`src/rtl/hdu_pkg.sv`:
```
// hdu_pkg: shared types and hazard classification for the hazard detection unit
package hdu_pkg;
   typedef enum logic {IDLE, HOLD} hdu_state_t;
   typedef enum logic [1:0] {HZ_NONE, HZ_LU, HZ_BA, HZ_BL} hazard_t;
   localparam logic [4:0] REG_ZERO = 5'd0;
   function automatic hazard_t classify(input logic hit, input logic branch,
                                        input logic reg_write, input logic mem_read);
      return !hit                   ? HZ_NONE :
             (branch && mem_read)   ? HZ_BL   :
             (branch && reg_write)  ? HZ_BA   :
             (!branch && mem_read)  ? HZ_LU   : HZ_NONE;
   endfunction
endpackage

```
`src/rtl/hdu_perf_cnt.sv`:
```
// hdu_perf_cnt: saturating event counter cleared by asynchronous reset
module hdu_perf_cnt #(
   parameter int CNT_W = 32
) (
   input  logic             clk,
   input  logic             reset,
   input  logic             inc,
   output logic [CNT_W-1:0] cnt
);
   // count events, holding at all-ones
   always_ff @(posedge clk or posedge reset)
      if (reset) cnt <= '0;
      else if (inc && !(&cnt)) cnt <= cnt + 1'b1;
endmodule

```
`src/rtl/hdu.sv`:
```
// hdu: load-use / branch-operand stall unit; HDU_PERF_EN enables stall and flush counters
module hdu
   import hdu_pkg::*;
#(
   parameter int REG_ADDR_W = 5,
   parameter int CNT_W      = 32
) (
   input  logic                  clk,
   input  logic                  reset,
   input  logic [REG_ADDR_W-1:0] id_rs,
   input  logic [REG_ADDR_W-1:0] id_rt,
   input  logic                  id_useRt,
   input  logic                  id_branch,
   input  logic                  id_branchTaken,
   input  logic [REG_ADDR_W-1:0] ex_rd,
   input  logic                  ex_regWrite,
   input  logic                  ex_memRead,
   output logic                  pc_write,
   output logic                  ifid_write,
   output logic                  idex_flush,
   output logic                  ifid_flush,
   output logic                  stall,
   output logic [CNT_W-1:0]      stall_cycles,
   output logic [CNT_W-1:0]      flush_count
);
   hdu_state_t state, state_n;
   hazard_t    hz;
   logic       hit, stall_c, flush_taken;
   // classify the ID/EX dependency; HOLD forces the second cycle of a branch-after-load stall
   always_comb begin
      hit         = (ex_rd != REG_ADDR_W'(REG_ZERO)) &&
                    ((ex_rd == id_rs) || (id_useRt && (ex_rd == id_rt)));
      hz          = classify(hit, id_branch, ex_regWrite, ex_memRead);
      stall_c     = (state == HOLD) || (hz != HZ_NONE);
      flush_taken = !stall_c && id_branch && id_branchTaken;
      state_n     = (state == IDLE && hz == HZ_BL) ? HOLD : IDLE;
   end
   // state register; reset drops any pending second stall
   always_ff @(posedge clk or posedge reset)
      if (reset) state <= IDLE;
      else state <= state_n;
   assign pc_write   = !reset && !stall_c;
   assign ifid_write = !reset && !stall_c;
   assign idex_flush = reset || stall_c;
   assign ifid_flush = reset || flush_taken;
   assign stall      = reset || stall_c;
`ifdef HDU_PERF_EN
   hdu_perf_cnt #(.CNT_W(CNT_W)) u_stall_cnt (
      .clk(clk), .reset(reset), .inc(stall_c), .cnt(stall_cycles)
   );
   hdu_perf_cnt #(.CNT_W(CNT_W)) u_flush_cnt (
      .clk(clk), .reset(reset), .inc(flush_taken), .cnt(flush_count)
   );
`else
   assign stall_cycles = '0;
   assign flush_count  = '0;
`endif
endmodule

```
`config.mk`:
```
export PLATFORM = ihp-sg13g2
export DESIGN_NAME = hdu
export DESIGN_NICKNAME = d
export VERILOG_FILES = /design/src/rtl/hdu_pkg.sv /design/src/rtl/hdu_perf_cnt.sv /design/src/rtl/hdu.sv
export SDC_FILE = /design/constraint.sdc
export NUM_CORES = 1
export LEC_CHECK = 0
export BUFFER_PORTS_ARGS = -buffer_cell sg13g2_buf_2
export CORE_AREA = 24 24 87 90
export CTS_CLUSTER_SIZE = 5
export DETAILED_ROUTE_END_ITERATION = 10
export DIE_AREA = 0 0 111 114
export SYNTH_ARGS = -nofsm -noshare
export SYNTH_HDL_FRONTEND = slang
export SYNTH_SLANG_ARGS = --single-unit
export TNS_END_PERCENT = 30
```
`constraint.sdc`:
```
create_clock -name clk -period 1.9 [get_ports clk]
set_clock_uncertainty 0.15 [all_clocks]
set_input_delay 0.095 -clock clk [delete_from_list [all_inputs] [get_ports clk]]
set_output_delay 0.095 -clock clk [all_outputs]
set_load 0.02 [all_outputs]
```
==> out/metrics.csv, run 1 <==
metric,value,unit
core region area,3800,sq um
Reg2Reg Capture Point,state$_DFF_PP0_,
VDD IR max,0.261,mV
area grow syn2layout,25.4,%
hold wc startpoint,ex_memRead,
Hold Crit Class,input pin to flop,
die area,12700,sq um
actual slew at the worst max-slew pin,0.173,ns
sw frac,0.587,
Reg power frac,0.220,
ANT cells,0,
Rows,16,
switching pwr,0.0000782,W
Multi-input gate area,298,sq um
post-detail-place hpwl,3230,um
Die H,114,um
P_seq,0.0000293,W
reg2reg path depth,2,
Top Registers,state (1),
DP Worst Slack,0.650,ns
pins over their fanout limit,0,
number of well taps,0,
pin count of the biggest net entering global routing,5,
CP required,1.65,ns
fin. max-slew vios,0,
CP arrival,1.00,ns
first-pass GRT wire length,4230,um
share of cells above drive strength 1,0.220,
post-synth cell types,17,
Worst-path clk slew,0,ns
syn_area_per_cell,8.88,sq um
Antenna Nets Post-Route,0,
reg2reg start,state$_DFF_PP0_,
Worst Setup End Kind,output pin,
WL Metal3,1410,um
filler-free cell count of the finished design,118,
cell-internal power,0.0000548,W
Hold Crit Depth,2,
Comb group,0.000104,W
initial antenna violation count,0,
Metal4 wire length,0,um
post-synthesis instance area,844,sq um
die width,111,um
initial core utilization,0.222,
IO Port Bufs,26,
sum of negative setup slack,0,ns
Register Area,49.0,sq um
Pre-Repair DR Iteration Count,3,
Wirelength per Cell,28.0,um
cell leakage power,169,nW
gr usage total,0.0329,
vias in the first global route,414,
Synth Instances,95,
Main power group,combinational logic,
wl on Metal2,1890,um
largest register by flop count,state,
Tmin final,1.25,ns
"Remaining Overflow, GRT",0,
Final Cycle Share,0.655,
routed wire length,3310,um
Crit Path Class,input pin to output pin,
Peak Freq,803,MHz
"Max FO, Critical Path",4,
final hold vios,0,
Setup crit start kind,input pin,
drt drc,0,
Largest register FFs,1,
"Setup Fix Bufs, Post-CTS",0,
placed cells,118,
maxcap violations,0,
Hold Path Sink,state$_DFF_PP0_,
Pwr Density,126,nW/um^2
"FF+latch count, synth",1,
Post-CTS Hold Buffers,0,
"Core Util, Final",0.278,
Final setup viols,0,
status,"complete, no violations",
GPL Wtd Cong,0.570,
register area share after synthesis,0.0581,
vias per cell,3.00,
Final Worst Setup Slack,0.655,ns
worst skew pair latency,0,ns
unrepaired setup endpoints after global routing,no,
First DRT Iteration DRCs,22,
relative slew slack,0.931,
FILL cells,294,
layout net count,142,
Post-CTS Resized,0,
vias,354,
Ys Warns,1,
R2R Setup Slk,1.25,ns
I/O pins,91,
Comb power frac,0.779,
cell families after synthesis:
logic type	after synthesis	synth area share
AOI/OAI and AO/OA	5	0.0666
buffers and inverters	68	0.581
and+or+nand+nor	10	0.114
xor gates and xnor gates	10	0.172
other	1	0.00860
DFF	1	0.0581
power by group through the flow:
stage | Clock [W] | Sequential [W] | Combinational [W]
after CTS | 0 | 0.0000292 | 0.0000959
after floorplan | 0 | 0.0000292 | 0.0000973
after global routing | 0 | 0.0000293 | 0.000116
after detailed placement | 0 | 0.0000292 | 0.0000958
after global placement | 0 | 0.0000293 | 0.0000958
metrics by stage:
stage	total power (W)	hold slack [ns]	instance area [sq um]
after global routing	0.000145	0.128	1060
final	0.000133	0.110	1060
after detailed placement	0.000125	0.110	1060
after global placement	0.000125	0.112	1060
after floorplan	0.000127	0.0355	1300
after CTS	0.000125	0.112	1060
synthesized netlist by cell type:
cell type / count / share of area
tielo: 1 / 0.0086
dfrbpq_1: 1 / 0.058
a22oi_1: 2 / 0.026
xor2_1: 7 / 0.12
and3_1: 1 / 0.015
a21oi_1: 1 / 0.011
or2_1: 1 / 0.011
nand2_1: 1 / 0.0086
nand3_1: 2 / 0.022
nor3_1: 1 / 0.011
inv_1: 2 / 0.013
xnor2_1: 3 / 0.052
buf_1: 66 / 0.57
nor2b_1: 1 / 0.011
a21o_1: 2 / 0.030
nor4_1: 2 / 0.026
and2_1: 1 / 0.011
how the worst max path moves through the flow:
stage	from	end	slack, ns
floorplan	ex_rd[4]	pc_write	0.75
global placement	ex_rd[4]	idex_flush	0.67
detailed placement	ex_rd[4]	idex_flush	0.65
CTS	ex_rd[4]	idex_flush	0.65
global route	ex_rd[4]	idex_flush	0.56
finish	ex_rd[4]	idex_flush	0.65
worst max-delay path, stage by stage:
cell and delay (ns):
buf_2 0.07, xor2_1 0.10, nor4_1 0.16, nand3_1 0.11, a22oi_1 0.18, a21o_1 0.17, buf_2 0.11
cell type report:
| type | instances | share of cell area |
|---|---|---|
| inverter | 2 | 0.0103 |
| timing repair buffer | 26 | 0.223 |
| tie | 64 | 0.439 |
| multi-input combinational | 25 | 0.281 |
| sequential | 1 | 0.0463 |
placed cells by master, fill, tap and decap left out, types with 2 or more instances in the layout:
cell type / instances
a21o_1: 2
a22oi_1: 2
buf_2: 26
inv_1: 2
nand3_1: 2
nor4_1: 2
tielo: 64
xnor2_1: 3
xor2_1: 7
metal layers:
layer	up-vias	share of wire	GRT usage
Metal5	-	0	0
Metal4	0	0	0
Metal3	0	0.43	0.0494
Metal2	140	0.57	0.0872
Metal1	214	-	-
Note: power is estimated with default switching activity, not from simulation.
==> inputs of run 2 (changes only) <==
==> constraint.sdc (replaced) <==
create_clock -name clk -period 1.26 [get_ports clk]
set_clock_uncertainty 0.15 [all_clocks]
set_input_delay 0.063 -clock clk [delete_from_list [all_inputs] [get_ports clk]]
set_output_delay 0.063 -clock clk [all_outputs]
set_load 0.02 [all_outputs]
==> run 2 against run 1 <==
Compared with the run above: sequential power increased by 51%; power increased by 52%; combinational power increased by 52%; critical path depth unchanged; sequential share of layout area decreased by 0.063 points; via count increased by 7.9%; final cell count increased by 0.85%; first-iteration DRC count decreased by 14%; core utilization increased by 0.38 points; die area unchanged; register-to-register slack got worse by 0.64 ns; sequential cell count unchanged; critical endpoint is now state$_DFF_PP0_.
==> out/metrics.csv, run 2 (same netlist as run 1, synthesis figures left out) <==
metric,value,unit,change
Worst Setup End Kind,flop,,
Final setup viols,0,,unchanged
share of cells above drive strength 1,0.235,,+0.0150
VDD IR max,0.258,mV,-1.1%
Pre-Repair DR Iteration Count,2,,-1
Comb group,0.000158,W,+52%
Reg2Reg Capture Point,state$_DFF_PP0_,,
status,"complete, no violations",,
Top Registers,state (1),,
GPL Wtd Cong,0.576,,+0.95%
cell area after layout,1070,sq um,+1.4%
Reg power frac,0.217,,-0.003
maxcap violations,0,,unchanged
Hold Path Sink,state$_DFF_PP0_,,
initial antenna violation count,0,,unchanged
Comb power frac,0.782,,+0.003
R2R Setup Slk,0.61,ns,-0.64 ns
Hold Crit Depth,2,,unchanged
gr usage total,0.0316,,-0.00123
Multi-input gate area,303,sq um,+1.8%
ANT cells,0,,unchanged
launch point of the worst path,ex_rd[4],,
sequence of cells on the critical path,buf_2 > xor2_1 > nor4_1 > nand3_1 > a22oi_1 > buf_2 > and3_1,,
Setup crit start kind,input pin,,
Die H,114,um,unchanged
"commonest non-fill, non-tap cell in the layout",tielo,,
initial core utilization,0.222,,unchanged
worst hold slack,0.0810,ns,-0.0292 ns
first-pass GRT wire length,4070,um,-3.7%
pin count of the biggest net entering global routing,5,,unchanged
die width,111,um,unchanged
reg2reg path depth,2,,unchanged
fin. max-slew vios,0,,unchanged
Worst-path clk slew,0,ns,unchanged
Register Area,49.0,sq um,unchanged
max incr delay on CP,0.16,ns,-0.02 ns
drt drc,0,,unchanged
Hold Crit Class,input pin to flop,,
Peak Freq,885,MHz,
routed wire length,3290,um,-0.33%
Largest register FFs,1,,unchanged
layout net count,143,,+0.70%
cell repeated most along the worst path,buf_2,,
pins over their fanout limit,0,,unchanged
I/O pins,91,,unchanged
"Max FO, Critical Path",3,,-1
Crit Path Class,input pin to flop,,
FILL cells,275,,-6.5%
IO Port Bufs,26,,unchanged
Pwr Density,189,nW/um^2,+50%
First DRT Iteration DRCs,19,,-14%
core region area,3800,sq um,unchanged
Main power group,combinational logic,,
number of well taps,0,,unchanged
final hold vios,0,,unchanged
"Remaining Overflow, GRT",0,,unchanged
vias,382,,+7.9%
vias per cell,3.21,,+7.0%
Wirelength per Cell,27.7,um,-1.2%
Rows,16,,unchanged
P_seq,0.0000441,W,+51%
Final Cycle Share,0.896,,
hold wc startpoint,ex_memRead,,
actual slew at the worst max-slew pin,0.147,ns,-0.0257 ns
post-detail-place hpwl,3190,um,-1.4%
sw frac,0.587,,about the same
cell-internal power,0.0000836,W,+53%
reg2reg start,state$_DFF_PP0_,,
largest register by flop count,state,,
area grow syn2layout,27.1,%,
vias in the first global route,416,,+0.48%
CP arrival,0.86,ns,-0.14 ns
CP required,0.99,ns,-0.66 ns
Post-CTS Hold Buffers,0,,unchanged
switching pwr,0.000119,W,+52%
worst skew pair latency,0,ns,unchanged
cell leakage power,171,nW,+1.6%
die area,12700,sq um,unchanged
Antenna Nets Post-Route,0,,unchanged
Tmin final,1.13,ns,
most frequent cells in the layout,"tielo, buf_2, xor2_1",,
relative slew slack,0.941,,+0.0102
placed inst area,1060,sq um,unchanged
slowest cell on the critical path,nor4_1,,
==> run 2: critical path, delay by kind of cell <==
kind / cells / cell delay (ns)
xor gates and xnor gates: 1 / 0.10
buffers and inverters: 2 / 0.20
AOI/OAI and AO/OA: 1 / 0.12
and+or+nand+nor: 3 / 0.38
==> run 2: per-stage QoR <==
| step | std cells | utilization | setup WS, ns | TNS [ns] | total power, W |
|---|---|---|---|---|---|
| 2_1_floorplan | 158 | - | 0.176 | 0 | 0.000191 |
| 4_1_cts | 118 | 0.278 | 0.0850 | 0 | 0.000189 |
| 3_5_place_dp | 118 | 0.278 | 0.0867 | 0 | 0.000188 |
| 5_1_grt | 119 | 0.282 | -0.00223 | -0.00414 | 0.000219 |
| 3_3_place_gp | 118 | 0.278 | 0.0905 | 0 | 0.000188 |
| 6_report | 119 | 0.282 | 0.131 | 0 | 0.000203 |
==> run 2: how the worst max path moves through the flow <==
stage,cells after the start,to
floorplan,6,pc_write
global placement,7,idex_flush
detailed placement,7,ifid_write
CTS,7,ifid_write
global route,8,ifid_write
finish,7,state$_DFF_PP0_
==> run 2: area by class of cell <==
cell class,count,area share
multi-input cells,25,0.283
flip-flops and latches,1,0.0457
inverters,2,0.0102
repair buffers,27,0.228
tie cells,64,0.433
==> run 2: repair_timing <==
action	CTS	global route
resized for setup	0	1
endpoints found under the hold margin	0	0
setup endpoints to repair	0	4
setup buffers	0	1
==> run 2: power groups by stage <==
stage / registers, W / clock network [W] / logic, W
after floorplan: 0.0000441 / 0 / 0.000147
after global placement: 0.0000441 / 0 / 0.000144
after detailed placement: 0.0000441 / 0 / 0.000144
after CTS: 0.0000441 / 0 / 0.000145
after global routing: 0.0000441 / 0 / 0.000175
==> run 2: routing by layer <==
layer / wire, um / share of wire / GRT usage / vias to the layer above
Metal4: 15 / 0.0046 / 0 / 0
Metal5: 0 / 0 / 0 / -
Metal2: 1880 / 0.57 / 0.0848 / 162
Metal1: - / - / - / 216
Metal3: 1390 / 0.42 / 0.0469 / 4
==> inputs of run 3 (changes only) <==
--- a/config.mk
+++ b/config.mk
@@ -6,10 +6,11 @@
 export NUM_CORES = 1
 export LEC_CHECK = 0
 export BUFFER_PORTS_ARGS = -buffer_cell sg13g2_buf_2
-export CORE_AREA = 24 24 87 90
+export CORE_AREA = 18 18 81 84
+export CTS_BUF_LIST = sg13g2_buf_4 sg13g2_buf_8
 export CTS_CLUSTER_SIZE = 5
 export DETAILED_ROUTE_END_ITERATION = 10
-export DIE_AREA = 0 0 111 114
+export DIE_AREA = 0 0 99 102
 export SYNTH_ARGS = -nofsm -noshare
 export SYNTH_HDL_FRONTEND = slang
 export SYNTH_SLANG_ARGS = --single-unit
==> run 3 against run 2 <==
Compared with the run above: sequential share of layout area up 0.063 points; highest routed layer unchanged; power down 2.6%; global-route usage down 0.066 points; register-to-register slack about the same.
==> out/metrics.csv, run 3 (same netlist as run 1, synthesis figures left out) <==
metric,value,unit,change
I/O pins,91,,unchanged
fin. max-slew vios,0,,unchanged
Wirelength per Cell,22.4,um,-19%
Antenna Nets Post-Route,0,,unchanged
First DRT Iteration DRCs,8,,-11
Hold Crit Class,input pin to flop,,
Setup crit start kind,input pin,,
Post-CTS Hold Buffers,0,,unchanged
R2R Setup Slk,0.62,ns,about the same
actual slew at the worst max-slew pin,0.162,ns,+0.0152 ns
first-pass GRT wire length,3390,um,-17%
Reg power frac,0.223,,+0.006
drt drc,0,,unchanged
Worst-path clk slew,0,ns,unchanged
number of well taps,0,,unchanged
relative slew slack,0.935,,-0.00606
Die H,102,um,-11%
post-detail-place hpwl,2570,um,-19%
ANT cells,0,,unchanged
gr usage total,0.0310,,-0.000659
Final Total Pwr,0.000197,W,-2.6%
Top Registers,state (1),,
unrepaired setup endpoints after global routing,no,,
"Core Util, Final",0.264,,-0.0182
sum of negative setup slack,0,ns,unchanged
worst hold slack,0.0733,ns,-0.00771 ns
P_seq,0.0000441,W,about the same
core region area,4010,sq um,+5.4%
Peak Freq,870,MHz,-1.8%
CP arrival,0.94,ns,+0.08 ns
Pwr Density,187,nW/um^2,-1.3%
vias,352,,-7.9%
Final Cycle Share,0.912,,+0.0162
IO Port Bufs,26,,unchanged
Comb group,0.000153,W,-3%
Tmin final,1.15,ns,+0.0204 ns
layout net count,142,,-0.70%
initial core utilization,0.210,,-0.0114
area grow syn2layout,25.4,%,
pins over their fanout limit,0,,unchanged
GPL Wtd Cong,0.566,,-1.7%
largest register by flop count,state,,
Worst Setup End Kind,output pin,,
Rows,17,,+1
share of cells above drive strength 1,0.220,,-0.0150
final hold vios,0,,unchanged
pin count of the biggest net entering global routing,5,,unchanged
Comb power frac,0.776,,-0.006
routed wire length,2640,um,-20%
Final setup viols,0,,unchanged
"commonest non-fill, non-tap cell in the layout",tielo,,
reg2reg path depth,2,,unchanged
Post-CTS Resized,0,,unchanged
Hold Crit Depth,2,,unchanged
"Remaining Overflow, GRT",0,,unchanged
VDD IR max,0.776,mV,+200%
cell leakage power,183,nW,+7.0%
most frequent cells in the layout,"tielo, buf_2, xor2_1",,
vias in the first global route,410,,-1.4%
die area,10100,sq um,-20%
worst skew pair latency,0,ns,unchanged
vias per cell,2.98,,-7.1%
CP required,1.05,ns,+0.06 ns
Main power group,combinational logic,,
Crit Path Class,input pin to output pin,,
initial antenna violation count,0,,unchanged
status,"complete, no violations",,
Largest register FFs,1,,unchanged
FILL cells,296,,+7.6%
maxcap violations,0,,unchanged
die width,99,um,-11%
"Setup Fix Bufs, Post-CTS",0,,unchanged
sw frac,0.581,,-0.00617
cell-internal power,0.0000826,W,-1.2%
Pre-Repair DR Iteration Count,3,,+1
"Max FO, Critical Path",4,,+1
switching pwr,0.000115,W,-3.7%
run 3: cell types whose count changed in the layout (fill, tap and decap cells not counted), sizes merged:
cell | previous run | this run
buf | 27 | 26
run 3: worst paths after layout:
path | endpoint | from
worst max register to register | state$_DFF_PP0_ | state$_DFF_PP0_
worst max-delay path | stall | ex_rd[2]
worst min register to register | state$_DFF_PP0_ | state$_DFF_PP0_
min in group asynchronous | state$_DFF_PP0_ | reset
max in group asynchronous | state$_DFF_PP0_ | reset
worst min-delay path | state$_DFF_PP0_ | ex_memRead
run 3: worst max-delay path, stage by stage:
cell and delay [ns]:
buf_2 0.07, xor2_1 0.11, nor4_1 0.16, nand3_1 0.11
a22oi_1 0.17, a21o_1 0.15, buf_2 0.10
run 3: area by class of cell:
type / instances / area [sq um] / area share
inverters: 2 / 10.9 / 0.0103
multi-input cells: 25 / 298 / 0.281
flip-flops and latches: 1 / 49.0 / 0.0463
tie cells: 64 / 464 / 0.439
repair buffers: 26 / 236 / 0.223
run 3: per-stage QoR:
step                      cells  cell area [sq um]  setup slack, ns
after global routing        118               1060          0.00530
final                       118               1060            0.110
after CTS                   118               1060            0.105
after detailed placement    118               1060            0.105
after global placement      118               1060            0.124
after floorplan             158               1300            0.176
run 3: power by group through the flow:
stage	clock network (W)	logic [W]	registers, W
2_1_floorplan	0	0.000147	0.0000441
3_3_place_gp	0	0.000143	0.0000441
3_5_place_dp	0	0.000143	0.0000441
4_1_cts	0	0.000143	0.0000441
5_1_grt	0	0.000167	0.0000441
run 3: per-layer routing:
| metal | vias to the layer above | global-route usage | routed length [um] |
|---|---|---|---|
| Metal1 | 214 | - | - |
| Metal2 | 136 | 0.0832 | 1590 |
| Metal3 | 2 | 0.0446 | 1050 |
| Metal4 | 0 | 0 | 1 |
| Metal5 | - | 0 | 0 |
